This design was run with a modified .lib file in place of the original IHP SG13G2 PDK's. Gate delays, capacitances and power were changed (see the excerpt below), so these are not the results of the original IHP SG13G2. The PDK's .lef, .gds and wire RC files are unchanged.

### src/rtl/uart_tx_serializer.sv
// Serializes 16-bit TX FIFO words into two back-to-back UART frames, high byte first, LSB-first bits.
// Optional even-parity bit after each data byte when UART_TX_PARITY_EN is defined.
module uart_tx_serializer #(
    parameter int unsigned DATA_W = 16,
    parameter int unsigned DIV_W  = 16
) (
    input  logic              clk,
    input  logic              rst_n,
    input  logic [DATA_W-1:0] fifo_data,
    input  logic              fifo_empty,
    output logic              fifo_rd_en,
    input  logic [DIV_W-1:0]  baud_divisor,
    output logic              tx,
    output logic              busy
);

    localparam int unsigned BYTE_W    = 8;
    localparam int unsigned BIT_IDX_W = 3;

    typedef enum logic [2:0] {
        ST_IDLE,
        ST_WAIT,
        ST_START,
        ST_DATA,
`ifdef UART_TX_PARITY_EN
        ST_PARITY,
`endif
        ST_STOP
    } state_t;

    state_t                 state_q, state_d;
    logic [DATA_W-1:0]      hold_q, hold_d;
    logic [DIV_W-1:0]       period_q, period_d;
    logic [DIV_W-1:0]       cnt_q, cnt_d;
    logic [BIT_IDX_W-1:0]   bit_idx_q, bit_idx_d;
    logic                   byte_idx_q, byte_idx_d;
    logic                   tx_q, tx_d;
    logic                   fifo_rd_en_c;
    logic                   busy_c;
    logic                   bit_done;
    logic [DIV_W-1:0]       cnt_reload;
    logic [BYTE_W-1:0]      byte_d;

    function automatic logic [BYTE_W-1:0] sel_byte(input logic [DATA_W-1:0] h, input logic idx);
        return idx ? h[BYTE_W-1:0] : h[DATA_W-1 -: BYTE_W];
    endfunction

    // State and datapath registers; tx idles high and returns high at once on reset
    always_ff @(posedge clk or negedge rst_n) begin
        if (!rst_n) begin
            state_q    <= ST_IDLE;
            hold_q     <= '0;
            period_q   <= '0;
            cnt_q      <= '0;
            bit_idx_q  <= '0;
            byte_idx_q <= 1'b0;
            tx_q       <= 1'b1;
        end else begin
            state_q    <= state_d;
            hold_q     <= hold_d;
            period_q   <= period_d;
            cnt_q      <= cnt_d;
            bit_idx_q  <= bit_idx_d;
            byte_idx_q <= byte_idx_d;
            tx_q       <= tx_d;
        end
    end

    // Next-state, counters and next tx level
    always_comb begin
        state_d      = state_q;
        hold_d       = hold_q;
        period_d     = period_q;
        cnt_d        = cnt_q;
        bit_idx_d    = bit_idx_q;
        byte_idx_d   = byte_idx_q;
        fifo_rd_en_c = 1'b0;
        tx_d         = 1'b1;
        bit_done     = (cnt_q == '0);
        cnt_reload   = period_q - DIV_W'(1);

        case (state_q)
            ST_IDLE: begin
                if (!fifo_empty) begin
                    fifo_rd_en_c = 1'b1;
                    state_d      = ST_WAIT;
                end
            end
            ST_WAIT: begin
                hold_d     = fifo_data;
                period_d   = (baud_divisor == '0) ? DIV_W'(1) : baud_divisor;
                cnt_d      = period_d - DIV_W'(1);
                bit_idx_d  = '0;
                byte_idx_d = 1'b0;
                state_d    = ST_START;
            end
            ST_START: begin
                if (bit_done) begin
                    cnt_d     = cnt_reload;
                    bit_idx_d = '0;
                    state_d   = ST_DATA;
                end else begin
                    cnt_d = cnt_q - DIV_W'(1);
                end
            end
            ST_DATA: begin
                if (bit_done) begin
                    cnt_d = cnt_reload;
                    if (bit_idx_q == BIT_IDX_W'(BYTE_W - 1)) begin
`ifdef UART_TX_PARITY_EN
                        state_d = ST_PARITY;
`else
                        state_d = ST_STOP;
`endif
                    end else begin
                        bit_idx_d = bit_idx_q + BIT_IDX_W'(1);
                    end
                end else begin
                    cnt_d = cnt_q - DIV_W'(1);
                end
            end
`ifdef UART_TX_PARITY_EN
            ST_PARITY: begin
                if (bit_done) begin
                    cnt_d   = cnt_reload;
                    state_d = ST_STOP;
                end else begin
                    cnt_d = cnt_q - DIV_W'(1);
                end
            end
`endif
            ST_STOP: begin
                if (bit_done) begin
                    cnt_d = cnt_reload;
                    if (!byte_idx_q) begin
                        byte_idx_d = 1'b1;
                        state_d    = ST_START;
                    end else begin
                        state_d = ST_IDLE;
                    end
                end else begin
                    cnt_d = cnt_q - DIV_W'(1);
                end
            end
            default: state_d = ST_IDLE;
        endcase

        // tx is registered, so it is derived from where the FSM goes next
        byte_d = sel_byte(hold_d, byte_idx_d);
        case (state_d)
            ST_START:  tx_d = 1'b0;
            ST_DATA:   tx_d = byte_d[bit_idx_d];
`ifdef UART_TX_PARITY_EN
            ST_PARITY: tx_d = ^byte_d;
`endif
            default:   tx_d = 1'b1;
        endcase
    end

    // The pop strobe must coincide with the IDLE decision cycle so data is ready in WAIT
    assign busy_c     = (state_q != ST_IDLE) | (fifo_rd_en_c & rst_n);
    assign fifo_rd_en = fifo_rd_en_c & rst_n;
    assign busy       = busy_c;
    assign tx         = tx_q;

endmodule

### config.mk
export PLATFORM = ihp-sg13g2
export DESIGN_NAME = uart_tx_serializer
export DESIGN_NICKNAME = d
export VERILOG_FILES = /design/src/rtl/uart_tx_serializer.sv
export SDC_FILE = /design/constraint.sdc
export NUM_CORES = 1
export LEC_CHECK = 0
export BUFFER_PORTS_ARGS = -buffer_cell sg13g2_buf_2
export CAP_MARGIN = 20
export CELL_PAD_IN_SITES_DETAIL_PLACEMENT = 0
export CELL_PAD_IN_SITES_GLOBAL_PLACEMENT = 1
export CORE_MARGIN = 17
export CORE_UTILIZATION = 51
export CTS_CLUSTER_DIAMETER = 30
export CTS_CLUSTER_SIZE = 5
export DETAILED_ROUTE_END_ITERATION = 10
export GPL_TIMING_DRIVEN = 0
export LIB_FILES = /design/modified/sg13g2_stdcell_typ_1p20V_25C.lib
export PLACE_DENSITY_LB_ADDON = 0.1
export SYNTH_ARGS = -nofsm -noshare
export SYNTH_HDL_FRONTEND = slang
export SYNTH_SLANG_ARGS = --single-unit
### constraint.sdc
create_clock -name clk -period 6.35 [get_ports clk]
set_input_delay 0.3175 -clock clk [delete_from_list [all_inputs] [get_ports clk]]
set_output_delay 0.3175 -clock clk [all_outputs]
set_load 0.1 [all_outputs]
### ihp-sg13g2_excerpts/config.mk
# Some lines of ihp-sg13g2/config.mk
# The design's config.mk overrides what is set with ?=.
export DONT_USE_CELLS += \
sg13g2_lgcp_1 \
sg13g2_sighold \
sg13g2_slgcp_1 \
sg13g2_dfrbp_2
export MIN_ROUTING_LAYER    ?= Metal2
export MAX_ROUTING_LAYER    ?= Metal5
### ihp-sg13g2_excerpts/tech.lef
# Some lines of ihp-sg13g2/lef/sg13g2_tech.lef
LAYER Metal2
  TYPE ROUTING ;
  DIRECTION VERTICAL ;
  PITCH 0.48 ;
  WIDTH 0.20 ;
END Metal2
LAYER Metal3
  TYPE ROUTING ;
  DIRECTION HORIZONTAL ;
  PITCH 0.42 ;
  WIDTH 0.20 ;
END Metal3
LAYER Metal4
  TYPE ROUTING ;
  DIRECTION VERTICAL ;
  PITCH 0.48 ;
  WIDTH 0.20 ;
END Metal4
LAYER Metal5
  TYPE ROUTING ;
  DIRECTION HORIZONTAL ;
  PITCH 0.42 ;
  WIDTH 0.20 ;
END Metal5
# Some lines of ihp-sg13g2/lef/sg13g2_stdcell.lef
SITE CoreSite
  CLASS CORE ;
  SIZE 0.48 BY 3.78 ;
END CoreSite
### ihp-sg13g2_excerpts/setRC.tcl
# Some lines of ihp-sg13g2/setRC.tcl
# kohm/um and pF/um, for estimates until the routed wires are extracted.
set_layer_rc -layer Metal2 -resistance 2.53519E-03 -capacitance 1.69121E-04
set_layer_rc -layer Metal3 -resistance 1.54329E-03 -capacitance 1.82832E-04
set_layer_rc -layer Metal4 -resistance 6.31424E-04 -capacitance 1.66454E-04
set_layer_rc -layer Metal5 -resistance 6.84051E-04 -capacitance 8.57431E-05
set_wire_rc -signal -resistance 2.07259E-03 -capacitance 1.73072E-04
set_wire_rc -clock -resistance 2.48603E-03 -capacitance 1.44812E-04
### ihp-sg13g2_excerpts/modified/cells.lib
/* modified .lib (not the original values) */
/* Excerpt of the modified library that the flow read. Cells: for some kinds of gate, the type with
   the most total area after synthesis of run 1. Some cells of the worst setup path after synthesis
   of run 1 are included. Some of that path's arcs have their delay table, with only the index
   points near the path's slews and loads. The other tables are samples, cut to their first index
   points. Everything else is left out. */
/* /design/modified/sg13g2_stdcell_typ_1p20V_25C.lib (modified) */
library (sg13g2_stdcell_typ_1p20V_25C) {
  delay_model : table_lookup;
  capacitive_load_unit (1,pf);
  leakage_power_unit : "1pW";
  time_unit : "1ns";
  voltage_unit : "1V";
  input_threshold_pct_fall : 50;
  input_threshold_pct_rise : 50;
  nom_voltage : 1.2;
  output_threshold_pct_fall : 50;
  output_threshold_pct_rise : 50;
  slew_lower_threshold_pct_fall : 20;
  slew_lower_threshold_pct_rise : 20;
  slew_upper_threshold_pct_fall : 80;
  slew_upper_threshold_pct_rise : 80;
  power_lut_template (POWER_7x7ds1) {
    variable_1 : input_transition_time;
    variable_2 : total_output_net_capacitance;
  }
  lu_table_template (TIMING_DELAY_7x7ds1) {
    variable_1 : input_net_transition;
    variable_2 : total_output_net_capacitance;
  }
  power_lut_template (passive_POWER_7x1ds1) {
    variable_1 : input_transition_time;
  }
  cell (sg13g2_a21oi_1) {
    area : 9.072;
    cell_leakage_power : 184.308;
    pin (Y) {
      direction : "output";
      function : "!((A1*A2)+B1)";
      timing () {
        related_pin : "A1";
        timing_sense : negative_unate;
        timing_type : combinational;
        cell_rise (TIMING_DELAY_7x7ds1) {
          index_1 ("0.0186, 0.0966");
          index_2 ("0.001, 0.0234");
          values ( \
            "0.064267, 0.244823", \
            "0.0995275, 0.289292" \
          );
        }
      }
    }
    pin (A1) {
      direction : "input";
      capacitance : 0.00397837;
    }
    pin (A2) {
      direction : "input";
      capacitance : 0.00402533;
    }
    pin (B1) {
      direction : "input";
      capacitance : 0.00379934;
    }
  }
  cell (sg13g2_and2_1) {
    area : 9.072;
    cell_leakage_power : 189.902;
    pin (X) {
      direction : "output";
      function : "(A*B)";
      timing () {
        related_pin : "A";
        timing_sense : positive_unate;
        timing_type : combinational;
        cell_rise (TIMING_DELAY_7x7ds1) {
          index_1 ("0.0186, 0.0966");
          index_2 ("0.001, 0.0234");
          values ( \
            "0.079557, 0.162098", \
            "0.118185, 0.201894" \
          );
        }
      }
    }
    pin (A) {
      direction : "input";
      capacitance : 0.00343246;
    }
    pin (B) {
      direction : "input";
      capacitance : 0.00342376;
    }
  }
  cell (sg13g2_buf_1) {
    area : 7.2576;
    cell_leakage_power : 166.579;
    pin (X) {
      direction : "output";
      function : "A";
      timing () {
        related_pin : "A";
        timing_sense : positive_unate;
        timing_type : combinational;
        cell_fall (TIMING_DELAY_7x7ds1) {
          index_1 ("0.0186, 0.0966, 0.174, 0.3294");
          index_2 ("0.039, 0.0648");
          values ( \
            "0.198456, 0.278234", \
            "0.246148, 0.32599", \
            "0.275946, 0.356", \
            "0.319077, 0.399221" \
          );
        }
      }
    }
    pin (A) {
      direction : "input";
      capacitance : 0.0026029;
    }
  }
  cell (sg13g2_dfrbpq_1) {
    area : 48.9888;
    cell_leakage_power : 852.562;
    pin (Q) {
      direction : "output";
      function : "IQ";
      timing () {
        related_pin : "CLK";
        timing_sense : non_unate;
        timing_type : rising_edge;
        cell_fall (TIMING_DELAY_7x7ds1) {
          index_1 ("0.0186, 0.0966, 0.174");
          index_2 ("0.001, 0.0234");
          values ( \
            "0.214456, 0.290674", \
            "0.266733, 0.343126", \
            "0.301876, 0.378229" \
          );
        }
      }
    }
    pin (CLK) {
      direction : "input";
      capacitance : 0.00357289;
      internal_power () {
        rise_power (passive_POWER_7x1ds1) {
          index_1 ("0.0186, 0.0966");
          values ( \
            "0.0107154, 0.0103407" \
          );
        }
      }
    }
    pin (D) {
      direction : "input";
      capacitance : 0.00183131;
    }
    pin (RESET_B) {
      direction : "input";
      capacitance : 0.00656179;
    }
    ff (IQ,IQN) {
      clear : "RESET_B'";
      clocked_on : "CLK";
      next_state : "D";
    }
  }
  cell (sg13g2_inv_1) {
    area : 5.4432;
    cell_leakage_power : 62.3732;
    pin (Y) {
      direction : "output";
      function : "!(A)";
      timing () {
        related_pin : "A";
        timing_sense : negative_unate;
        timing_type : combinational;
        cell_rise (TIMING_DELAY_7x7ds1) {
          index_1 ("0.0186, 0.0966, 0.174");
          index_2 ("0.001, 0.0234");
          values ( \
            "0.0226212, 0.0933866", \
            "0.0438167, 0.140117", \
            "0.0544052, 0.177133" \
          );
        }
      }
    }
    pin (A) {
      direction : "input";
      capacitance : 0.00295347;
    }
  }
  cell (sg13g2_mux2_1) {
    area : 18.144;
    cell_leakage_power : 266.046;
    pin (X) {
      direction : "output";
      function : "(!S*A0)+(S*A1)";
      timing () {
        related_pin : "A0";
        timing_sense : positive_unate;
        timing_type : combinational;
        cell_rise (TIMING_DELAY_7x7ds1) {
          index_1 ("0.0186, 0.0966");
          index_2 ("0.001, 0.0234");
          values ( \
            "0.0964255, 0.182619", \
            "0.13977, 0.226369" \
          );
        }
      }
      internal_power () {
        related_pin : "S";
        rise_power (POWER_7x7ds1) {
          index_1 ("0.0186, 0.0966, 0.174");
          index_2 ("0.001, 0.0234, 0.039");
          values ( \
            "0.0123444, 0.012862, 0.0128994", \
            "0.0122202, 0.0127116, 0.012791", \
            "0.0121778, 0.0125728, 0.0126566" \
          );
        }
      }
    }
    pin (A0) {
      direction : "input";
      capacitance : 0.00347569;
    }
    pin (A1) {
      direction : "input";
      capacitance : 0.00360576;
    }
    pin (S) {
      direction : "input";
      capacitance : 0.00631289;
    }
  }
  cell (sg13g2_nand2_1) {
    area : 7.2576;
    cell_leakage_power : 86.1203;
    pin (Y) {
      direction : "output";
      function : "!(A*B)";
      timing () {
        related_pin : "A";
        timing_sense : negative_unate;
        timing_type : combinational;
        cell_rise (TIMING_DELAY_7x7ds1) {
          index_1 ("0.0186, 0.0966, 0.174");
          index_2 ("0.001, 0.0234, 0.039");
          values ( \
            "0.034077, 0.13029, 0.195144", \
            "0.0655584, 0.194269, 0.261437", \
            "0.081269, 0.244962, 0.320151" \
          );
        }
      }
    }
    pin (A) {
      direction : "input";
      capacitance : 0.00372285;
    }
    pin (B) {
      direction : "input";
      capacitance : 0.00384177;
    }
  }
  cell (sg13g2_nor2_1) {
    area : 7.2576;
    cell_leakage_power : 87.0697;
    pin (Y) {
      direction : "output";
      function : "!(A+B)";
    }
    pin (A) {
      direction : "input";
      capacitance : 0.00294946;
    }
    pin (B) {
      direction : "input";
      capacitance : 0.00283149;
    }
  }
  cell (sg13g2_nor4_1) {
    area : 10.8864;
    pin (Y) {
      direction : "output";
      function : "!(A+B+C+D)";
      timing () {
        related_pin : "A";
        timing_sense : negative_unate;
        timing_type : combinational;
        cell_rise (TIMING_DELAY_7x7ds1) {
          index_1 ("0.0966, 0.174, 0.3294");
          index_2 ("0.0648, 0.108, 0.18");
          values ( \
            "1.30809, 2.04883, 3.28246", \
            "1.33699, 2.07857, 3.31182", \
            "1.38816, 2.13559, 3.36359" \
          );
        }
      }
    }
    pin (A) {
      direction : "input";
      capacitance : 0.00289715;
    }
    pin (B) {
      direction : "input";
      capacitance : 0.00291291;
    }
    pin (C) {
      direction : "input";
      capacitance : 0.00288316;
    }
    pin (D) {
      direction : "input";
      capacitance : 0.00274761;
    }
  }
  cell (sg13g2_o21ai_1) {
    area : 9.072;
    cell_leakage_power : 210.222;
    pin (Y) {
      direction : "output";
      function : "!((A1+A2)*B1)";
      timing () {
        related_pin : "A1";
        timing_sense : negative_unate;
        timing_type : combinational;
        cell_rise (TIMING_DELAY_7x7ds1) {
          index_1 ("0.0186, 0.0966");
          index_2 ("0.001, 0.0234");
          values ( \
            "0.0942465, 0.315314", \
            "0.134441, 0.361005" \
          );
        }
      }
      internal_power () {
        related_pin : "B1";
        rise_power (POWER_7x7ds1) {
          index_1 ("0.0186, 0.0966");
          index_2 ("0.001, 0.0234, 0.039");
          values ( \
            "0.00188149, 0.00245205, 0.00244358", \
            "0.0017111, 0.00218983, 0.00223313" \
          );
        }
      }
    }
    pin (A1) {
      direction : "input";
      capacitance : 0.00323669;
    }
    pin (A2) {
      direction : "input";
      capacitance : 0.00320698;
    }
    pin (B1) {
      direction : "input";
      capacitance : 0.00308124;
    }
  }
  cell (sg13g2_or4_1) {
    area : 14.5152;
    cell_leakage_power : 238.289;
    pin (X) {
      direction : "output";
      function : "(A+B+C+D)";
      timing () {
        related_pin : "A";
        timing_sense : positive_unate;
        timing_type : combinational;
        cell_rise (TIMING_DELAY_7x7ds1) {
          index_1 ("0.0186, 0.0966");
          index_2 ("0.001, 0.0234");
          values ( \
            "0.102676, 0.20853", \
            "0.168158, 0.273779" \
          );
        }
      }
    }
    pin (A) {
      direction : "input";
      capacitance : 0.00279488;
    }
    pin (B) {
      direction : "input";
      capacitance : 0.00269692;
    }
    pin (C) {
      direction : "input";
      capacitance : 0.00266154;
    }
    pin (D) {
      direction : "input";
      capacitance : 0.00257287;
    }
  }
  cell (sg13g2_xnor2_1) {
    area : 14.5152;
    cell_leakage_power : 192.819;
    pin (Y) {
      direction : "output";
      function : "!(A^B)";
      timing () {
        related_pin : "A";
        timing_sense : non_unate;
        timing_type : combinational;
        cell_rise (TIMING_DELAY_7x7ds1) {
          index_1 ("0.0186, 0.0966, 0.174");
          index_2 ("0.001, 0.0234");
          values ( \
            "0.0598357, 0.205057", \
            "0.0901316, 0.240441", \
            "0.108952, 0.271004" \
          );
        }
      }
    }
    pin (A) {
      direction : "input";
      capacitance : 0.00697102;
    }
    pin (B) {
      direction : "input";
      capacitance : 0.0063095;
    }
  }
}
# results with the modified .lib
=== Yosys cells after proc, flatten, opt, wreduce, memory -nomap -nowiden ===
Index checks and enable logic that the tools add are counted.
W data, S select, Z words.

* Bits of input ports: 35
* Register bits after elaboration: 56
* Bits in latches: 0
* Memory bits (writable): 0
* Output and inout bits: 3
* Bits in read-only memories: 0
* Logic and storage cells: 50
* Memories kept: 0

* Reduce and logical (&&, ||, !) cells: 6
* Bitwise operators: 2
* Add/sub/neg operators: 4
* Mux-type cells: 23
* Divide/modulo/power cells: 0
* $lt $le $gt $ge: 1
* Shift-type cells: 0
* Multipliers: 0
* Eq/ne operators: 7

{| class="wikitable"
|+ Operators with widths
! cell !! count
|-
| $mux W16 || 3
|-
| $sub A16 B1 Y16 const B || 3
|-
| $logic_not A16 Y1 || 2
|-
| $pmux W16 S2 || 1
|-
| $mux W3 || 8
|-
| $pmux W3 S5 || 1
|-
| $eq A3 B2 Y1 const B || 4
|-
| $pmux W3 S3 || 1
|-
| $mux W8 || 1
|-
| $eq A3 B3 Y1 const B || 2
|-
| $lt A3 B4 Y1 const B || 1
|-
| $mux W1 || 4
|-
| $pmux W1 S2 || 2
|-
| $add A3 B1 Y3 const B || 1
|-
| $bmux W1 S3 || 1
|-
| $eq A3 B1 Y1 const B || 1
|-
| $logic_not A3 Y1 || 1
|-
| $reduce_bool A3 Y1 || 1
|-
| $reduce_or A3 Y1 || 1
|-
| $mux W2 || 1
|-
| $reduce_bool A2 Y1 || 1
|-
| $and A1 B1 Y1 || 1
|-
| $or A1 B1 Y1 || 1
|}

=== Logic depth before layout (Yosys ltp) ===
Gate-level depths: netlist of run 1.

* Depth in word-level cells: 7
* Gate-level depth with buffers: 10
* Gate-level depth less buffers: 9

=== Worst setup path after synthesis of run 1 ===
Ideal clock, no wire load.

* Path type: reg-to-output
* Start point: register state_q[2]
* End point: output fifo_rd_en
* Arrival: 2.460 ns
* Slack: 3.572 ns
* Buffers on the path: 1
* Cell stages (with the launch flop): 3
* Required time: 6.032 ns
* Path through: dfrbpq_1 -> buf_1 -> nor4_1

* Word-level cells in the longest chain between the ends: 3

{| class="wikitable"
|+ Ends and longest elaborated chain
! what !! RTL line !! source
|-
| start, declared || 31 || <nowiki>state_t state_q, state_d;</nowiki>
|-
| start signal, assigned || 59 || <nowiki>state_q <= state_d;</nowiki>
|-
| $logic_not A3 Y1 || 82 || <nowiki>case (state_q)</nowiki>
|-
| $mux W1 || 82 ||
|-
| $and A1 B1 Y1 || 162 || <nowiki>assign fifo_rd_en = fifo_rd_en_c & rst_n;</nowiki>
|-
| end, declared || 11 || <nowiki>output logic fifo_rd_en,</nowiki>
|}

Every way passes these cells.

=== Worst setup path after layout of run 1 ===
* Start point: register state_q[1]
* End point: register cnt_q[12]

* Word-level cells in the longest chain between the ends: 3
* Elaborated cells between the ends (all ways): 7
* Those cells by class: eq/ne (4); mux (1); reduce/logical (2)

{| class="wikitable"
|+ Ends and longest elaborated chain
! what !! RTL line !! source
|-
| $eq A3 B3 Y1 / $eq A3 B2 Y1 (equally long branches) || 82 ||
|-
| $reduce_or A3 Y1 (no line) || -- ||
|-
| $pmux W16 S2 / $reduce_bool A2 Y1 (equally long branches) || -- ||
|-
| end signal, assigned || 62 || <nowiki>cnt_q <= cnt_d;</nowiki>
|-
| end, declared || 34 || <nowiki>logic [DIV_W-1:0] cnt_q, cnt_d;</nowiki>
|}

Parallel ways exist; a longest one is shown, timed or not.
A chain may end at the register's enable or synchronous reset.

=== Cells and area after synthesis of run 1, for the excerpt's cell types ===
{| class="wikitable"
|+ Cells by type
! cell type !! count !! total area (sq um)
|-
| dfrbpq_1 || 56 || 2743.4
|-
| mux2_1 || 28 || 508.0
|-
| o21ai_1 || 40 || 362.9
|-
| a21oi_1 || 25 || 226.8
|-
| nand2_1 || 26 || 188.7
|-
| nor2_1 || 25 || 181.4
|-
| inv_1 || 22 || 119.8
|-
| buf_1 || 13 || 94.3
|-
| xnor2_1 || 5 || 72.6
|-
| and2_1 || 6 || 54.4
|-
| nor4_1 || 5 || 54.4
|-
| or4_1 || 2 || 29.0
|-
| types not in the excerpt (23) || 91 || 1166.5
|-
| total || 344 || 5802.3
|}

=== Slew, load and delay along the worst setup path after synthesis of run 1 ===
Ideal clock, no wire load.

* Path type: reg-to-output
* Launch clock arrival: 0.0000 ns

{| class="wikitable"
|+ Arcs
! cell type !! arc !! edge in and out !! input transition (ns) !! fanout !! load capacitance (pF) !! arc delay (ns)
|-
| dfrbpq_1 || CLK->Q || rise->fall || 0.0000 || 6 || 0.0205 || 0.2683
|-
| buf_1 || A->X || fall->fall || 0.0978 || 10 || 0.0397 || 0.2488
|-
| nor4_1 || A->Y || fall->rise || 0.1790 || 1 || 0.1000 || 1.9430
|}

* Arrival: 2.4602 ns
* Required time: 6.0325 ns
* Slack: 3.5723 ns

# results with the modified .lib
==> results by group, run 1 <==
Worst setup path
  – Reg-to-reg critical path endpoint: cnt_q[12]
  – Worst EP arrival: 3.95 ns
  – Crit. End Element: register
  – Reg2reg path depth: 13
  – Crit start category: register
  – R2R setup slack: about 2.6 ns
  – CP required: 6.57 ns
  – Crit Path Class: register to register
  – Maximum fanout along the worst path: 8
  – R2R Path Start: state_q[1]

STA
  – Fin worst setup slack: 2.616 ns
  – Final setup violation count: 0
  – Tmin final: 3.734 ns
  – Skew final: about 0.0096 ns
  – Final setup TNS: 0 ns
  – Fmax: 0.2678 GHz
  – RSZ-0062 raised after global routing: no
  – Final period util: around three fifths
  – Final Max Slew Viols: 0
  – Slew margin rel.: 67.36%
  – Worst-Margin Slew: 0.8185 ns
  – Pins over their fanout limit: 0
  – Final Hold Fails: 0

Clocking
  – Setup bufs post-CTS: 0
  – Clock Tree Root: buf_4
  – Clk slew on worst S/H paths: about 0.08 ns
  – Clock Sinks: between 50 and 60
  – CTS Hold Bufs: 0
  – CTS tree: done
  – Total CTS buffers: 9
  – Post-CTS sizing: 0
  – Clock Tree Buf Depth: 2
  – Worst-Skew Late Latency: 0.37 ns
  – H-tree depth: 3

GRT
  – Initial antenna violation count: 0
  – Pin count of the biggest net entering global routing: 9
  – Global-route wire length before repair: 18.68 mm
  – Gr ovfl total: 0
  – Vias in the first global route: 2890
  – GRT Util Overall: 8.505%

Layout
  – Synth-to-layout area growth: 11.66%
  – Layout net count: between 400 and 500
  – Share of cells above drive strength 1: 15.04%
  – Most frequent cells in the layout: 56 x dfrbpq_1, 42 x buf_1, 40 x o21ai_1
  – Final instance area: 6479 um^2
  – Commonest non-fill, non-tap cell in the layout: dfrbpq_1
  – # diodes: 0
  – Post-layout util: between 50% and 60%
  – Fillers: 616

Run status
  – Outcome: finished clean

Min path
  – Hold path endpoint: period_q[11]
  – Hold_sp: baud_divisor[11]
  – WHS Path Cells: 2
  – Hold Path Class: input pin to register

Detailed routing
  – Via count: 2699
  – DRC errors left: 0
  – WL final: ~12 mm
  – Avg WL per Cell: around 29 um
  – Antenna viol nets, final: 0
  – Initial DRC Count: 156
  – Pre-Repair DR Iteration Count: 4
  – Post-DR vias/cell: 6.442

Placement
  – Pre-CTS WS: between 2 and 3 ns
  – Buffers on Ports: 37
  – HPWL Detailed: 9.470 mm
  – Final Wtd Congestion: between 0.4 and 0.5
  – Area post-placement: 6349 um^2

Synth
  – Mapped Cells: 344
  – Count of cell types in the netlist: 35
  – Ys flop type: dfrbpq_1
  – #FFs+latches synth: 56
  – Netlist Area Pre-Place: approximately 5800 um^2
  – YS warnings: 1
  – Syn Nets: 379
  – Syn Area/Cell: 16.87 um^2
  – Post-synthesis sequential area ratio: a little under half

Pwr
  – Peak VDD IR: between 1000 and 1500 uV
  – Leakage: 522.0 nW
  – Total power density per cell area: 224.3 nW/um^2

Floorplan
  – Die width: 140.7 um
  – I/O pin total: 38
  – Num tapcells: 0
  – Rows: 27
  – CORE AREA: 10830 um^2
  – Starting Density: ~54%
  – Die area: between 15000 and 20000 um^2
  – Die height: 140.7 um

Flow run
  – Max Cap Violations: 0
-- worst max path at each step --
stage / slack, ns / startpoint / depth (start not counted) / to
after floorplan: 3.57 / state_q[2] / 2 / fifo_rd_en
after global placement: 3.27 / cnt_q[14] / 8 / tx
after detailed placement: 2.69 / state_q[1] / 13 / cnt_q[12]
after CTS: 2.65 / state_q[1] / 13 / cnt_q[12]
after global routing: 2.39 / state_q[1] / 13 / cnt_q[12]
final: 2.62 / state_q[1] / 13 / cnt_q[12]
-- layout make-up --
type | count | area (um^2) | area share (%)
Buffer | 18 | 156.0 | 2.408
Clock buffer | 9 | 130.6 | 2.016
Inverter | 22 | 119.8 | 1.848
Multi-Input combinational cell | 248 | 2783 | 42.96
Sequential cell | 56 | 2743 | 42.34
Timing Repair Buffer | 66 | 546.1 | 8.429
-- stage by stage --
stage	power (W)	instances	hold slack (ns)
final	0.001453	419	0.2173
after global routing	0.001533	419	0.1965
after detailed placement	0.001313	410	0.4094
after CTS	0.001456	419	0.2031
after floorplan	0.001164	344	0.3878
after global placement	0.001279	381	0.4093
-- registers in the layout (all words and copies together) (netlist names) --
register,cells
hold_q,16
state_q,3
period_q,16
byte_idx_q,1
tx,1
bit_idx_q,3
cnt_q,16
-- where the power goes --
group,total (W),switching [W],internal [W]
combinational,0.000570,0.000310,0.000260
clock,0.000147,0.0000892,0.0000576
sequential,0.000736,0.0000618,0.000674
-- cells in the mapped netlist (all sizes together), types with 3 or more instances --
| cell type | n | area share [%] |
|---|---|---|
| nor2b | 3 | 0.53 |
| nor2 | 27 | 3.5 |
| mux2 | 28 | 8.8 |
| a22oi | 4 | 0.75 |
| a221oi | 4 | 1.0 |
| or2 | 3 | 0.47 |
| mux4 | 4 | 2.6 |
| inv | 22 | 2.1 |
| and3 | 3 | 0.66 |
| nand4 | 5 | 0.94 |
| a21o | 8 | 1.8 |
| dfrbpq | 56 | 47 |
| o21ai | 40 | 6.3 |
| xnor2 | 5 | 1.3 |
| nor4 | 8 | 2.1 |
| a21oi | 25 | 3.9 |
| nand2b | 11 | 1.9 |
| xor2 | 4 | 1.0 |
| nand3b | 3 | 0.66 |
| nor3 | 17 | 3.0 |
| and2 | 6 | 0.94 |
| nand3 | 7 | 1.1 |
| buf | 18 | 2.7 |
| nand2 | 27 | 3.4 |
-- worst max-delay path: stages (launching register included) --
cell	delay, ns
dfrbpq_1	0.27
buf_4	0.11
buf_1	0.21
nor2_2	0.13
buf_4	0.16
buf_1	0.30
mux2_1	0.31
nor4_2	0.32
nand4_1	0.65
buf_4	0.30
buf_1	0.28
o21ai_1	0.22
a21oi_1	0.14
a21o_1	0.19
-- logic make-up (layout without fill, tap and decap cells) --
family	after synthesis	count (layout)	synth area share [%]
muxes	32	32	11.38
xor gates and xnor gates	9	9	2.251
AOI/OAI and AO/OA	81	81	13.66
buffers and inverters	40	115	4.753
and+or+nand+nor	126	126	20.67
DFF	56	56	47.28
-- per-layer routing --
layer   vias up  routed length [um]  global-route usage, %
Metal5        -                   0                      0
Metal2     1222                5953                  20.36
Metal1     1417                   -                      -
Metal4        0                 413                 0.2822
Metal3       60                5628                  14.10
No activity file was read; power rests on OpenSTA's default activity.
==> run 2, diff against run 1 <==
Settings changed: CORE_UTILIZATION 51 to 47.
Clock period 6.35 ns to 3.65 ns, I/O delays scaled along.
# results with the modified .lib
==> results by group, run 2 (synthesis gave the netlist of run 1 again) <==
Worst setup path
  – Crit Path Class: register to register
  – Most common cell on crit path: buf_1
  – CP required: 3.80 ns (-2.77 ns)
  – CP cell instances: nor4_2, nand4_1, nor2_1, buf_2, buf_1, buf_1, buf_1, o21ai_1, nand3_1, a21o_1, a21oi_1, o21ai_1
  – R2R Path Start: cnt_q[14]
  – Reg2reg path depth: 12 (-1)
  – Worst setup startpoint: cnt_q[14]
  – Crit. End Element: register
  – Cell at the slowest stage of the critical path: buf_1
  – Crit start category: register
  – Crit path max-delay family: buffers and inverters
  – Largest stage delay on the critical path: 0.38 ns (-0.27 ns)
  – WP buf/inv: 4 (-2)
  – CP Capture Point: cnt_q[6]
  – Maximum fanout along the worst path: 8 (unchanged)
  – WP depth: 12 (-1)
  – Worst EP arrival: 3.48 ns (-0.47 ns)
  – Reg-to-reg critical path endpoint: cnt_q[6]
  – R2R setup slack: 0.32 ns (-2.30 ns)

Run status
  – Outcome: finished clean

Pwr
  – Switching portion of total power: 31.61% (-0.099 points)
  – Register share of total power: 50.7% (about the same)
  – Total power density per cell area: 388.6 nW/um^2 (+73%)
  – Comb pwr share: 39.4% (+0.2 points)
  – Leakage: 627.1 nW (+20%)
  – Peak VDD IR: 5792 uV (+320%)
  – Int Pwr: 0.001729 W (+74%)
  – Clock power frac: 9.9% (-0.2 points)
  – Psw: 0.0007993 W (+73%)

STA
  – Tmin final: 3.330 ns (-0.4047 ns)
  – Pins over their fanout limit: 0 (unchanged)
  – RSZ-0062 raised after global routing: no
  – Slew margin rel.: 64.67% (-2.7 points)
  – Skew final: 0.007570 ns (-0.002036 ns)
  – Worst-Margin Slew: 0.8860 ns (+0.06745 ns)
  – Final setup violation count: 0 (unchanged)
  – Final period util: 91.22% (+32 points)
  – Fmax: 0.3003 GHz (+12%)
  – Final Hold Fails: 0 (unchanged)
  – Final Max Slew Viols: 0 (unchanged)
  – Fin worst setup slack: 0.3204 ns (-2.295 ns)

Min path
  – Hold Path Class: input pin to register

Detailed routing
  – WL final: 12.19 mm (+1.6%)
  – Avg WL per Cell: 28.88 um (+0.88%)
  – Initial DRC Count: 203 (+30%)
  – Pre-Repair DR Iteration Count: 4 (unchanged)
  – Antenna viol nets, final: 0 (unchanged)
  – DRC errors left: 0 (unchanged)
  – Post-DR vias/cell: 6.573 (+2.0%)
  – Via count: 2774 (+2.8%)

Layout
  – Share of cells above drive strength 1: 15.64% (+0.60 points)
  – Layout net count: 459 (+0.66%)
  – Most frequent cells in the layout: 56 x dfrbpq_1, 42 x buf_2, 42 x buf_1
  – Synth-to-layout area growth: 12.13%
  – Fillers: 659 (+7.0%)
  – Commonest non-fill, non-tap cell in the layout: dfrbpq_1
  – # diodes: 0 (unchanged)
  – Final instance area: 6506 um^2 (+0.42%)
  – Register area: 2743 um^2 (unchanged)
  – Multi-input logic area: 2783 um^2 (unchanged)
  – Biggest regs: cnt_q: 16 flops, hold_q: 16 flops, period_q: 16 flops

Floorplan
  – Num tapcells: 0 (unchanged)
  – Die area: 21060 um^2 (+6.4%)
  – I/O pin total: 38 (unchanged)
  – CORE AREA: 11680 um^2 (+7.9%)
  – Starting Density: 49.66% (-3.9 points)
  – Rows: 28 (+3.7%)
  – Die height: 145.1 um (+3.2%)
  – Die width: 145.1 um (+3.2%)

Clocking
  – Worst-Skew Late Latency: 0.36 ns (about the same)
  – Clock Tree Root: buf_4
  – CTS Hold Bufs: 0 (unchanged)
  – Clock Sinks: 56 (unchanged)
  – CTS tree: done
  – Clk slew on worst S/H paths: 0.08 ns (about the same)
  – Clock Tree Buf Depth: 2 (unchanged)
  – Total CTS buffers: 9 (unchanged)
  – H-tree depth: 3 (unchanged)

GRT
  – Pin count of the biggest net entering global routing: 9 (unchanged)
  – GRT Util Overall: 8.162% (-0.34 points)
  – Initial antenna violation count: 0 (unchanged)
  – Vias in the first global route: 2888 (-0.069%)
  – Gr ovfl total: 0 (unchanged)
  – Global-route wire length before repair: 19.36 mm (+3.7%)

Placement
  – HPWL Detailed: 9.641 mm (+1.8%)
  – Final Wtd Congestion: 0.4768 (+0.93%)
  – Pre-CTS WS: -0.03762 ns (-2.724 ns)
  – Area post-placement: 6349 um^2 (unchanged)
  – Buffers on Ports: 37 (unchanged)

Flow run
  – Max Cap Violations: 0 (unchanged)
==> run 2: changes by cell type in the layout (fill, tap and decap cells not counted), sizes merged <==
cell	change
buf	+3
==> run 2: layer usage <==
layer	GRT usage, %	wire length (um)	up-vias
Metal1	-	-	1418
Metal2	19.80	6031	1282
Metal4	0.02180	369	2
Metal3	13.57	5766	72
Metal5	0	19	-
==> run 2: metrics by stage <==
step	std cells	total power, W	TNS [ns]	hold WS (ns)	util (%)
detailed placement	410	0.002285	-0.04712	0.4189	54.33
finish	422	0.002529	0	0.09090	55.68
CTS	420	0.002529	0	0.07219	55.51
global placement	381	0.002233	0	0.4060	52.53
global route	422	0.002672	0	0.05106	55.68
floorplan	344	0.002024	0	0.3173	-
==> run 2: power groups by stage <==
stage / clock, W / combinational [W] / sequential, W
finish: 0.000249 / 0.000997 / 0.00128
global route: 0.000276 / 0.00109 / 0.00130
CTS: 0.000256 / 0.000989 / 0.00128
global placement: 0 / 0.000933 / 0.00130
detailed placement: 0 / 0.000984 / 0.00130
floorplan: 0 / 0.000758 / 0.00127
==> run 2: final cells by class <==
cell class | count | share of cell area [%]
Inverter | 22 | 1.840
Sequential cell | 56 | 42.16
Timing Repair Buffer | 69 | 8.812
Multi-Input combinational cell | 248 | 42.78
Buffer | 18 | 2.398
Clock buffer | 9 | 2.008
==> run 2: worst reg2reg max path: stages, from the launching register on <==
cell and delay [ns]:
dfrbpq_1 0.32, nor4_2 0.31, nand4_1 0.37, nor2_1 0.17, buf_2 0.20, buf_1 0.38, buf_1 0.28, buf_1 0.36
o21ai_1 0.15, nand3_1 0.12, a21o_1 0.20, a21oi_1 0.11, o21ai_1 0.16
==> run 2: what timing repair did <==
action | in CTS | in global routing
endpoints found under the setup margin | 4 | 4
resized for setup | 0 | 3
pin swaps | 1 | 2
setup buffers | 1 | 2
==> run 2: worst min-delay path by stage <==
stage                                 from            to  cells past startpoint
after floorplan                      rst_n  bit_idx_q[0]                      0
after global placement         period_q[0]   period_q[0]                      2
after detailed placement       period_q[3]   period_q[3]                      2
after CTS                 baud_divisor[11]  period_q[11]                      2
after global routing      baud_divisor[11]  period_q[11]                      2
final                      baud_divisor[1]   period_q[1]                      2
